[src/rtl/fpna_cfg_loader_if.sv]
// Serial configuration bus between the pin-level stream source and fpna_cfg_loader.
// P is the payload width (CELLS*CELL_BITS) and must match the loader instance.
interface fpna_cfg_loader_if #(
   parameter int P = 32
);
   logic          config_en;
   logic          bs_in;
   logic          bs_out;
   logic [P-1:0]  cfg_out;
   logic          cfg_valid;
   logic          frame_err;
   logic          commit;

   modport master (
      output config_en,
      output bs_in,
      input  bs_out,
      input  cfg_out,
      input  cfg_valid,
      input  frame_err,
      input  commit
   );

   modport slave (
      input  config_en,
      input  bs_in,
      output bs_out,
      output cfg_out,
      output cfg_valid,
      output frame_err,
      output commit
   );
endinterface

[src/rtl/fpna_cfg_loader.sv]
// Bit-serial configuration loader: shift chain, length/parity check, shadowed commit to cfg_out.
// Define CFG_PARITY_EN to append and check an even-parity bit at the end of each frame.
module fpna_cfg_loader #(
   parameter int CELLS     = 4,
   parameter int CELL_BITS = 8
) (
   input  logic             clk,
   input  logic             rst_n,
   fpna_cfg_loader_if.slave bus
);
   localparam int P = CELLS * CELL_BITS;
`ifdef CFG_PARITY_EN
   localparam int L = P + 1;
`else
   localparam int L = P;
`endif
   localparam int CW = $clog2(L + 2);
   localparam logic [CW-1:0] CNT_ONE  = CW'(1);
   localparam logic [CW-1:0] CNT_FULL = CW'(L);
   localparam logic [CW-1:0] CNT_SAT  = CW'(L + 1);

   typedef enum logic [1:0] {
      ST_IDLE   = 2'd0,
      ST_SHIFT  = 2'd1,
      ST_COMMIT = 2'd2
   } state_t;

   state_t          state_r;
   state_t          state_nxt_s;
   logic [L-1:0]    chain_r;
   logic [CW-1:0]   count_r;
   logic [CW-1:0]   count_nxt_s;
   logic            shift_s;
   logic            check_s;
   logic            frame_ok_s;
   logic [P-1:0]    payload_s;
   logic [P-1:0]    cfg_out_r;
   logic            bs_out_r;
   logic            cfg_valid_r;
   logic            frame_err_r;
   logic            commit_r;

`ifdef CFG_PARITY_EN
   function automatic logic parity_ok(input logic [L-1:0] v);
      return ((^v) == 1'b0);
   endfunction

   assign frame_ok_s = (count_r == CNT_FULL) && parity_ok(chain_r);
   assign payload_s  = chain_r[L-1:1];
`else
   assign frame_ok_s = (count_r == CNT_FULL);
   assign payload_s  = chain_r[L-1:0];
`endif

   // FSM state register
   always_ff @(posedge clk or negedge rst_n) begin
      if (!rst_n) begin
         state_r <= ST_IDLE;
      end else begin
         state_r <= state_nxt_s;
      end
   end

   // Next state, shift enable and saturating bit count; COMMIT never shifts
   always_comb begin
      state_nxt_s = state_r;
      shift_s     = 1'b0;
      check_s     = 1'b0;
      count_nxt_s = count_r;
      case (state_r)
         ST_IDLE: begin
            if (bus.config_en) begin
               shift_s     = 1'b1;
               count_nxt_s = CNT_ONE;
               state_nxt_s = ST_SHIFT;
            end else begin
               state_nxt_s = ST_IDLE;
            end
         end
         ST_SHIFT: begin
            if (bus.config_en) begin
               shift_s = 1'b1;
               if (count_r == CNT_SAT) begin
                  count_nxt_s = CNT_SAT;
               end else begin
                  count_nxt_s = count_r + CNT_ONE;
               end
            end else begin
               state_nxt_s = ST_COMMIT;
            end
         end
         ST_COMMIT: begin
            check_s     = 1'b1;
            state_nxt_s = ST_IDLE;
         end
         default: begin
            state_nxt_s = ST_IDLE;
         end
      endcase
   end

   // Shift chain, bit counter and readback tap (old MSB leaves on each shift)
   always_ff @(posedge clk or negedge rst_n) begin
      if (!rst_n) begin
         chain_r  <= {L{1'b0}};
         count_r  <= {CW{1'b0}};
         bs_out_r <= 1'b0;
      end else begin
         count_r <= count_nxt_s;
         if (shift_s) begin
            chain_r  <= {chain_r[L-2:0], bus.bs_in};
            bs_out_r <= chain_r[L-1];
         end
      end
   end

   // Commit stage: only a fully checked frame reaches the cell array
   always_ff @(posedge clk or negedge rst_n) begin
      if (!rst_n) begin
         cfg_out_r   <= {P{1'b0}};
         cfg_valid_r <= 1'b0;
         frame_err_r <= 1'b0;
         commit_r    <= 1'b0;
      end else if (check_s) begin
         if (frame_ok_s) begin
            cfg_out_r   <= payload_s;
            cfg_valid_r <= 1'b1;
            frame_err_r <= 1'b0;
            commit_r    <= 1'b1;
         end else begin
            frame_err_r <= 1'b1;
            commit_r    <= 1'b0;
         end
      end else begin
         commit_r <= 1'b0;
      end
   end

   assign bus.bs_out    = bs_out_r;
   assign bus.cfg_out   = cfg_out_r;
   assign bus.cfg_valid = cfg_valid_r;
   assign bus.frame_err = frame_err_r;
   assign bus.commit    = commit_r;
endmodule

[src/flat_wrapper.sv]
// flat-port wrapper written by rule: the top's interface ports become plain ports
module fpna_cfg_loader_flat 
#(
   parameter int CELLS     = 4,
   parameter int CELL_BITS = 8
)
  (clk, rst_n, bus_config_en, bus_bs_in, bus_bs_out, bus_cfg_out, bus_cfg_valid, bus_frame_err, bus_commit);
  fpna_cfg_loader_if #(.P(32)) bus_i ();
  input  logic clk;
  input  logic rst_n;
  input wire logic [$bits(bus_i.config_en)-1:0] bus_config_en;
  input wire logic [$bits(bus_i.bs_in)-1:0] bus_bs_in;
  output wire logic [$bits(bus_i.bs_out)-1:0] bus_bs_out;
  output wire logic [$bits(bus_i.cfg_out)-1:0] bus_cfg_out;
  output wire logic [$bits(bus_i.cfg_valid)-1:0] bus_cfg_valid;
  output wire logic [$bits(bus_i.frame_err)-1:0] bus_frame_err;
  output wire logic [$bits(bus_i.commit)-1:0] bus_commit;
  assign bus_i.config_en = bus_config_en;
  assign bus_i.bs_in = bus_bs_in;
  assign bus_bs_out = bus_i.bs_out;
  assign bus_cfg_out = bus_i.cfg_out;
  assign bus_cfg_valid = bus_i.cfg_valid;
  assign bus_frame_err = bus_i.frame_err;
  assign bus_commit = bus_i.commit;
  fpna_cfg_loader #(.CELLS(CELLS), .CELL_BITS(CELL_BITS)) u_core (.clk(clk), .rst_n(rst_n), .bus(bus_i));
endmodule
[config.mk]
export PLATFORM = asap7
export DESIGN_NAME = fpna_cfg_loader_flat
export DESIGN_NICKNAME = d
export VERILOG_FILES = /design/src/rtl/fpna_cfg_loader_if.sv /design/src/rtl/fpna_cfg_loader.sv /design/src/flat_wrapper.sv
export SDC_FILE = /design/constraint.sdc
export NUM_CORES = 1
export LEC_CHECK = 0
export ABC_AREA = 1
export ABC_CLOCK_PERIOD_IN_PS = 460
export BUFFER_PORTS_ARGS = -buffer_cell BUFx2_ASAP7_75t_R
export CAP_MARGIN = 15
export CORE_MARGIN = 1.2
export CORE_UTILIZATION = 55
export CORNER = WC
export DETAILED_ROUTE_END_ITERATION = 7
export PLACE_DENSITY = 0.84
export SYNTH_ARGS = -nofsm -noshare
export SYNTH_HDL_FRONTEND = slang
export SYNTH_SLANG_ARGS = --single-unit
[constraint.sdc]
# times in ps, capacitances in fF
create_clock -name clk -period 460 [get_ports clk]
set_input_delay 46 -clock clk [delete_from_list [all_inputs] [get_ports clk]]
set_output_delay 46 -clock clk [all_outputs]
set_load 2 [all_outputs]
==> results of run 1 <==
## placed cells by master, fill, tap and decap left out, drive strengths merged, types with 5 or more instances in the layout
master | Yosys | layout
AND2 | 5 | 5
AND3 | 5 | 5
AO21 | 33 | 33
AOI21 | 5 | 5
BUF | 18 | 69
DFFASRHQN | 76 | 76
INV | 78 | 81
NAND2 | 72 | 72
NAND3 | 33 | 33
NOR2 | 38 | 38
TIEHI | 1 | 76
## state kept, by name (all words and copies together), names as in the netlist
| name | count |
|---|---|
| u_core.bus.bs_out | 1 |
| u_core.bus.cfg_out | 32 |
| u_core.bus.cfg_valid | 1 |
| u_core.bus.commit | 1 |
| u_core.bus.frame_err | 1 |
| u_core.chain_r | 32 |
| u_core.count_r | 6 |
| u_core.state_r | 2 |
## worst max-delay path, stage by stage (launching register included)
cell         delay (ps)
DFFASRHQNx1         128
NOR2x1               30
AND3x1               60
BUFx5                84
NAND3x1              36
NAND2x2              25
## what timing repair did
| action | in CTS | in global routing |
|---|---|---|
| hold buffers | 5 | 1 |
| setup buffers | 0 | 0 |
| hold endpoints to repair | 38 | 1 |
| resized for setup | 0 | 0 |
## report_power, final
part	internal [mW]	switching [mW]	leakage (nW)
Clock	0.0378	0.0515	23.5
Combinational	0.0281	0.0451	481
Sequential	0.133	0.0163	149
## cells by family after synthesis
logic type	Yosys count	share of synthesized area (%)
flops	76	49.7
other cells	1	0.0755
buf+inv	96	9.46
simple gates	159	34.0
compound gates	42	6.82
## how the worst max path moves through the flow
stage / slack [ps] / cells past startpoint / to / from
after floorplan: 92 / 6 / u_core.bus.cfg_out[12]$_DFFE_PN0P_ / u_core.count_r[5]$_DFFE_PN0P_
after global placement: 80 / 5 / u_core.bus.cfg_out[19]$_DFFE_PN0P_ / u_core.state_r[1]$_DFFE_PN0P_
after detailed placement: 71 / 5 / u_core.bus.cfg_out[10]$_DFFE_PN0P_ / u_core.state_r[1]$_DFFE_PN0P_
after CTS: 61 / 5 / u_core.bus.cfg_out[23]$_DFFE_PN0P_ / u_core.state_r[1]$_DFFE_PN0P_
after global routing: 46 / 5 / u_core.bus.cfg_out[23]$_DFFE_PN0P_ / u_core.state_r[1]$_DFFE_PN0P_
final: 59 / 5 / u_core.bus.cfg_out[10]$_DFFE_PN0P_ / u_core.state_r[1]$_DFFE_PN0P_
## per-stage QoR
stage,cells,instance area (um2)
global placement,555,65.2
finish,577,67.2
floorplan,449,61.3
CTS,576,67.1
global route,577,67.2
detailed placement,555,65.2
## per-layer routing
layer | share of wire [%] | track usage, %
M2 | 36 | 14.8
M3 | 53 | 14.3
M4 | 7.4 | 2.17
M5 | 3.5 | 2.52
M6 | 0 | 0
M7 | 0 | 0
## final cells by class
type,count,share of cell area [%]
Clock buffer,13,1.91
Clock inverter,3,0.326
Timing Repair Buffer,56,6.40
Inverter,78,5.12
Tie cell,76,4.95
Sequential cell,76,42.9
Tap cell,74,3.21
Multi-Input combinational cell,201,35.2
==> impl_results.md, run 1 <==
- CTS tree: built
- Flops & latches, synth: 76
- Drt pass-1 iters: 2
- Area occupied by multi-input gates: 23.6 um2
- Status: completed
- GRT Resource Usage Total: 6.89%
- Hold Path Sink: u_core.count_r[3]$_DFFE_PN0P_
- Final setup vio count: 0
- WL per Instance: 1.50 um
- Power per Cell Area: 4650 nW/um2
- Tmin final: 401 ps
- Most area-hungry cell type in the Yosys netlist: DFFASRHQNx1
- Width of the die: 12.7 um
- Final nets: 502
- DIE AREA: 160 um2
- Post-Synthesis Cells: 374
- Setup crit start kind: flop
- Crit end category: flop
- Final period utilization: 87.2%
- Leak: 653 nW
- H-tree Lvls: 3
- Via density: 5.85
- Highest clock rate: 2490 MHz
- Rows: 37
- Root Driver: BUFx2
- Worst slew margin: 21.1%
- Hold_sp: bus_config_en
- Worst Path Arrival: 472 ps
- Worst Clk Skew: 10.1 ps
- DRC Markers: 0
- First-pass GRT wire length: 1470 um
- Via count: 3,374
- Storage cell area: 28.8 um2
- Synth warn: 1
- Iteration-0 DRC count of the detailed router: 105
- Worst hold-check path type: in2reg
- Fillcell total: 506
- Clk sinks: 76
- Num CTS Buffers: 9
- Max VDD drop: 1710 uV
- DP HPWL: 646 um
- Ports: 40
- Worst reg2reg path startpoint: u_core.state_r[1]$_DFFE_PN0P_
- Port buffer count: 39
- RSZ-0062 raised after global routing: no
- Ys async rst share: 100%
- Largest net degree at the start of global routing: 40
- M3 WL: 459 um
- R2R cell count: 5
- Register area share after synthesis: 49.7%
- Area growth, synth to finish: 15.9%
- Worst-Margin Slew: 253 ps
- Wirelength, routed: 864 um
- # Max-Cap Violations: 0
- Finished Core Util: 65.9%
- Synth cell types: 23
- Pwr Total: 0.312 mW
- Commonest cells in the netlist: DFFASRHQNx1, INVx1, NAND2x2, NOR2x1
- Endpoints failing hold: 0
- Largest cells by area after synthesis: DFFASRHQNx1, NAND2x2, NAND3x1
- Remaining antenna violation count: 0
- M4 WL: 64 um
- Synth top area share: 49.7%
- Worst-path maximum fanout: 24
- Vias in the first global route: 3,154
- Diode count: 0
- R2r endpoint: u_core.bus.cfg_out[10]$_DFFE_PN0P_
- Starting Density: 56.9%
- R2R Setup Slk: 59 ps
- Skew-Pair Late Insertion Delay: 100 ps
- Syn_area_per_cell: 0.155 um2
- Top_reg_cell synth: DFFASRHQNx1
- Core Region: 102 um2
- Setup ws final: 59.0 ps
- Gpl congestion: 0.525
- Share of layout cells above drive strength 1: 27.0%
- Bufs on Longest Clock Path: 2
- Global route total overflow: 0
- CP required: 531 ps
- Wire length on M2: 310 um
- Final Max Tran Viols: 0
- Dpl ws: 71.1 ps
- Die height: 12.7 um
- Crit Path Category: reg2reg
- Clock Pin Slew Worst Setup and Hold Paths: 58 ps
- Mapped cell area: 58.0 um2
- Hold Path Depth: 3
- Final Hold Slack: 9.92 ps
- Setup TNS Final: 0 ps
Power figures use the tool's default switching activity.
==> run 2: changes to the inputs <==
- CTS_BUF_LIST: unset -> BUFx4_ASAP7_75t_R
==> run 2 against run 1 <==
Routed wire length grew 0.35%; first-iteration DRC count shrank 8.6%; worst setup slack lost 0.97 ps; register-to-register slack is essentially flat; critical path depth is the same; global-route usage grew 0.095 points; non-clock buffer count shrank 1; combinational power is essentially flat.
==> impl_results.md, run 2 (synthesized netlist as in run 1, its figures left out) <==
- Share of layout cells above drive strength 1: 26.9% (was 27.0%)
- CTS tree: built (unchanged)
- Critical Path Max Stage Delay: 122 ps (was 128 ps)
- Worst Path Arrival: 465 ps (was 472 ps)
- GRT Resource Usage Total: 6.99% (was 6.89%)
- Pwr Total: 0.309 mW (was 0.312 mW)
- Highest clock rate: 2490 MHz (about the same)
- H-tree Lvls: 3 (unchanged)
- # Max-Cap Violations: 0 (unchanged)
- Final nets: 501 (was 502)
- Worst hold-check path type: in2async (was in2reg)
- Largest net degree at the start of global routing: 40 (unchanged)
- Num CTS Buffers: 9 (unchanged)
- Final period utilization: 87.4% (was 87.2%)
- Width of the die: 12.7 um (unchanged)
- DRC Markers: 0 (unchanged)
- Crit Path Category: reg2reg (unchanged)
- Skew-Pair Late Insertion Delay: 93 ps (was 100 ps)
- Setup crit start kind: flop (unchanged)
- M3 WL: 451 um (was 459 um)
- Starting Density: 56.9% (unchanged)
- Rows: 37 (unchanged)
- Via density: 5.79 (was 5.85)
- Global route total overflow: 0 (unchanged)
- Drt pass-1 iters: 3 (was 2)
- Max VDD drop: 1610 uV (was 1710 uV)
- Top delay family on crit path: simple AND/OR/NAND/NOR gates (unchanged)
- Tmin final: 402 ps (was 401 ps)
- Leak: 650 nW (was 653 nW)
- DP HPWL: 646 um (unchanged)
- Endpoints failing hold: 0 (unchanged)
- Vias in the first global route: 3,124 (was 3,154)
- Worst-Margin Slew: 175 ps (was 253 ps)
- Setup TNS Final: 0 ps (unchanged)
- Status: completed (unchanged)
- Final Hold Slack: 11.5 ps (was 9.92 ps)
- Clock Pin Slew Worst Setup and Hold Paths: 37 ps (was 58 ps)
- Ports: 40 (unchanged)
- Core Region: 102 um2 (unchanged)
- Max Used Layer: M5 (unchanged)
- Remaining antenna violation count: 0 (unchanged)
- Root Driver: BUFx4 (was BUFx2)
- Commonest cells after routing, fill and taps aside: INVx1, DFFASRHQNx1, TIEHIx1, NAND2x2, BUFx2 (was INVx1, DFFASRHQNx1, TIEHIx1, BUFx2, NAND2x2)
- Worst slew margin: 45.4% (was 21.1%)
- Crit path max-delay cell type: DFFASRHQNx1 (unchanged)
- Diode count: 0 (unchanged)
- CP required: 523 ps (was 531 ps)
- Clk sinks: 76 (unchanged)
- Worst Clk Skew: 6.92 ps (was 10.1 ps)
- Power per Cell Area: 4610 nW/um2 (was 4650 nW/um2)
- CP cell instances: NOR2x1 > AND3x1 > BUFx5 > NAND3x1 > NAND2x2 (unchanged)
- Gpl congestion: 0.525 (unchanged)
- WL per Instance: 1.51 um (was 1.50 um)
- Post-CTS Setup Inserts: 0 (unchanged)
- Final setup vio count: 0 (unchanged)
- Crit path buffers/inverters: 1 (unchanged)
- M4 WL: 69 um (was 64 um)
- Crit end category: flop (unchanged)
- R2R cell count: 5 (unchanged)
- Wirelength, routed: 867 um (was 864 um)
- DIE AREA: 160 um2 (unchanged)
- Final Max Tran Viols: 0 (unchanged)
- RSZ-0062 raised after global routing: no (unchanged)
- Bufs on Longest Clock Path: 2 (unchanged)
- Worst-path maximum fanout: 24 (unchanged)
- Area growth, synth to finish: 15.6% (was 15.9%)
- First-pass GRT wire length: 1480 um (was 1470 um)
- Die height: 12.7 um (unchanged)
- Levels on crit path: 5 (unchanged)
- Iteration-0 DRC count of the detailed router: 96 (was 105)
- Wire length on M2: 313 um (was 310 um)
- Port buffer count: 39 (unchanged)
- Via count: 3,336 (was 3,374)
==> run 2: area by class of cell <==
cell class | count | area (um2)
multi-input cells | 201 | 23.6
well taps | 74 | 2.16
flip-flops and latches | 76 | 28.8
clock inverters | 6 | 0.394
repair buffers | 55 | 4.23
fillers | 511 | 34.9
tie cells | 76 | 3.32
clock buffers | 10 | 1.02
inverters | 78 | 3.44
==> run 2: metal layers <==
layer  vias to the layer above  track usage [%]
M7                           -                0
M5                           0             2.74
M2                        1863             15.3
M3                         151             14.1
M6                           0                0
M1                        1285                -
M4                          37             2.17
==> run 2: worst reg2reg max path, stage by stage (launching register included) <==
cell	delay, ps
DFFASRHQNx1	122
NOR2x1	30
AND3x1	60
BUFx5	82
NAND3x1	51
NAND2x2	26
==> run 2: path summary, 6_finish.rpt <==
path / start / to / slack [ps]
worst min-delay path: rst_n / u_core.bus.cfg_out[28]$_DFFE_PN0P_ / 11
worst max-delay path: u_core.state_r[1]$_DFFE_PN0P_ / u_core.bus.cfg_out[21]$_DFFE_PN0P_ / 58
worst min register to register: u_core.bus.cfg_valid$_DFFE_PN0P_ / u_core.bus.cfg_valid$_DFFE_PN0P_ / 85
min in group clk: bus_bs_in / u_core.chain_r[0]$_DFFE_PN0P_ / 25
max in group asynchronous: rst_n / u_core.bus.cfg_out[23]$_DFFE_PN0P_ / 320
worst max register to register: u_core.state_r[1]$_DFFE_PN0P_ / u_core.bus.cfg_out[21]$_DFFE_PN0P_ / 58
==> run 2: timing repair <==
item / CTS / global route
gates resized for setup: 0 / 0
hold buffers: 4 / 1
hold endpoints to repair: 38 / 1
==> run 2: per-stage QoR <==
stage,std cells,instance area [um2],worst slack [ps],util [%]
after floorplan,449,61.3,91.8,-
after CTS,575,66.9,65.8,65.7
after global routing,576,67.0,46.0,65.7
after detailed placement,555,65.2,71.1,64.0
final,576,67.0,58.1,65.7
after global placement,555,65.2,80.0,64.0
==> run 2: report_power, final <==
group          switching [mW]  total [mW]  internal, mW
logic                  0.0450      0.0735        0.0280
clock network          0.0520      0.0860        0.0340
registers              0.0164       0.150         0.133
==> run 3: changes to the inputs <==
- CORE_MARGIN: 1.2 -> 2
==> run 3 against run 2 <==
The run now ends with hold timing unresolved; worst setup slack worse by 17 ps; via count fell by 1.2%; first-iteration DRC count grew 45%; clock-buffer cell count rose by 1; largest cell class unchanged; total power is 0.31% higher; largest power group unchanged; clock skew decreased by 0.63 ps; utilization shrank 0.13 points; cell area shrank 0.20%; die area increased by 27%; hold slack lost 13 ps; fmax down 4.0%; flip-flop and latch count unchanged.
==> impl_results.md, run 3 (synthesized netlist as in run 1, its figures left out) <==
- CP cell instances: NOR2x1 > AND3x1 > BUFx3 > NAND3x1 > NAND2x2 (was NOR2x1 > AND3x1 > BUFx5 > NAND3x1 > NAND2x2)
- Drt pass-1 iters: 3 (unchanged)
- Setup TNS Final: 0 ps (unchanged)
- Tmin final: 419 ps (was 402 ps)
- Worst hold-check path type: in2async (unchanged)
- Rows: 37 (unchanged)
- Crit Path Category: reg2reg (unchanged)
- Sw frac: 36.1% (was 36.7%)
- Ports: 40 (unchanged)
- Num CTS Buffers: 9 (unchanged)
- Critical Path Max Stage Delay: 122 ps (about the same)
- Final setup vio count: 0 (unchanged)
- Setup ws final: 41.3 ps (was 58.1 ps)
- NetSw: 0.112 mW (was 0.113 mW)
- Port buffer count: 39 (unchanged)
- Worst-Margin Slew: 203 ps (was 175 ps)
- Post-CTS sizing: 0 (unchanged)
- H-tree Lvls: 3 (unchanged)
- Share of layout cells above drive strength 1: 26.5% (was 26.9%)
- Final Hold Slack: -1.29 ps (was 11.5 ps)
- Via density: 5.75 (was 5.79)
- Skew-Pair Late Insertion Delay: 92 ps (was 93 ps)
- Final period utilization: 91.0% (was 87.4%)
- Worst Clk Skew: 6.29 ps (was 6.92 ps)
- Crit path buffers/inverters: 1 (unchanged)
- M3 WL: 426 um (was 451 um)
- Clock Pin Slew Worst Setup and Hold Paths: 36 ps (was 37 ps)
- Top delay family on crit path: simple AND/OR/NAND/NOR gates (unchanged)
- M4 WL: 91 um (was 69 um)
- Sequential cell fraction of total power: 48.1% (was 48.4%)
- RSZ-0062 raised after global routing: no (unchanged)
- Power per Cell Area: 4640 nW/um2 (was 4610 nW/um2)
- Design Area, Final: 66.9 um2 (was 67.0 um2)
- Bufs on Longest Clock Path: 2 (unchanged)
- Worst-path maximum fanout: 24 (unchanged)
- Area growth, synth to finish: 15.4% (was 15.6%)
- Remaining antenna violation count: 0 (unchanged)
- Comb power frac: 23.4% (was 23.8%)
- Global route total overflow: 0 (unchanged)
- Max Used Layer: M5 (unchanged)
- Status: finished with violations (was completed)
- Failing checks: hold timing
- Internal: 0.198 mW (was 0.195 mW)
- Final nets: 498 (was 501)
- DRC Markers: 0 (unchanged)
- Root Driver: BUFx4 (unchanged)
- Clk sinks: 76 (unchanged)
- Clk pwr share: 28.5% (was 27.8%)
- Setup crit start kind: flop (unchanged)
- Post-CTS Setup Inserts: 0 (unchanged)
- Placed cell area: 65.3 um2 (was 65.2 um2)
- Leak: 648 nW (was 650 nW)
- Final Max Tran Viols: 0 (unchanged)
- Commonest cells after routing, fill and taps aside: INVx1, DFFASRHQNx1, TIEHIx1, NAND2x2, BUFx2 (unchanged)
- Gpl congestion: 0.529 (was 0.525)
- Worst Path Arrival: 482 ps (was 465 ps)
- Dpl ws: 44.7 ps (was 71.1 ps)
- DP HPWL: 635 um (was 646 um)
- Endpoints failing hold: 1 (was 0)
- GRT Resource Usage Total: 5.35% (was 6.99%)
- Crit end category: flop (unchanged)
- WL per Instance: 1.48 um (was 1.51 um)
- Iteration-0 DRC count of the detailed router: 139 (was 96)
- Starting Density: 56.9% (unchanged)
- Core Region: 102 um2 (unchanged)
- Fillcell total: 487 (was 511)
- Wirelength, routed: 847 um (was 867 um)
- Width of the die: 14.3 um (was 12.7 um)
- DIE AREA: 204 um2 (was 160 um2)
- Diode count: 0 (unchanged)
- Via count: 3,295 (was 3,336)
- CP required: 523 ps (about the same)
- # Max-Cap Violations: 0 (unchanged)
- Max VDD drop: 2010 uV (was 1610 uV)
- Highest clock rate: 2390 MHz (was 2490 MHz)
- Wire length on M2: 309 um (was 313 um)
- Worst slew margin: 36.5% (was 45.4%)
- Largest net degree at the start of global routing: 47 (was 40)
- Crit path max-delay cell type: DFFASRHQNx1 (unchanged)
- First-pass GRT wire length: 1460 um (was 1480 um)
- Die height: 14.3 um (was 12.7 um)
- Vias in the first global route: 3,103 (was 3,124)
- CTS tree: built (unchanged)
[run 3: path summary, 6_finish.rpt]
path,from,end,slack [ps],cells past startpoint
worst max register to register,u_core.state_r[1]$_DFFE_PN0P_,u_core.bus.cfg_out[5]$_DFFE_PN0P_,41,5
worst min register to register,u_core.bus.cfg_valid$_DFFE_PN0P_,u_core.bus.cfg_valid$_DFFE_PN0P_,83,1
max in group asynchronous,rst_n,u_core.bus.cfg_valid$_DFFE_PN0P_,315,3
worst max-delay path,u_core.state_r[1]$_DFFE_PN0P_,u_core.bus.cfg_out[5]$_DFFE_PN0P_,41,5
min in group clk,bus_config_en,u_core.chain_r[0]$_DFFE_PN0P_,10,3
worst min-delay path,rst_n,u_core.bus.cfg_out[8]$_DFFE_PN0P_,-1,2
[run 3: routing by layer]
metal | up-vias | GRT usage [%]
M7 | - | 0
M6 | 0 | 0
M5 | 0 | 1.63
M4 | 29 | 2.10
M3 | 178 | 10.3
M2 | 1809 | 12.1
M1 | 1279 | -
[run 3: cell type report]
| class | count | area (um2) | share of cell area [%] |
|---|---|---|---|
| sequential | 76 | 28.8 | 43.1 |
| multi-input combinational | 201 | 23.6 | 35.3 |
| timing repair buffer | 52 | 4.04 | 6.04 |
| inverter | 78 | 3.44 | 5.14 |
| tie | 76 | 3.32 | 4.97 |
| tap | 74 | 2.16 | 3.23 |
| clock buffer | 11 | 1.12 | 1.68 |
| clock inverter | 5 | 0.350 | 0.523 |
[run 3: what timing repair did]
| item | CTS | global route |
|---|---|---|
| hold buffers | 1 | 1 |
| setup endpoints to repair | 0 | 0 |
| endpoints found under the hold margin | 42 | 1 |
[run 3: worst reg2reg max path: cells and delay by family (launching register included)]
| family | cells | stage delay, ps |
|---|---|---|
| AND/OR/NAND/NOR | 4 | 167 |
| flip-flops | 1 | 122 |
| buffers and inverters | 1 | 101 |
[run 3: through the flow]
step                      util [%]  total power, mW  cells  hold slack, ps
after global placement        64.0            0.222    555            82.1
after floorplan                  -            0.213    449            17.8
after CTS                     65.5            0.311    572           0.830
final                         65.6            0.310    573           -1.29
after global routing          65.6            0.323    573            1.26
after detailed placement      64.0            0.224    555            81.6
[run 3: power groups by stage]
stage	sequential, mW	combinational (mW)	clock (mW)
2_1_floorplan	0.151	0.0614	0
3_3_place_gp	0.152	0.0706	0
3_5_place_dp	0.152	0.0719	0
4_1_cts	0.149	0.0727	0.0893
5_1_grt	0.150	0.0777	0.0944
6_report	0.149	0.0727	0.0883
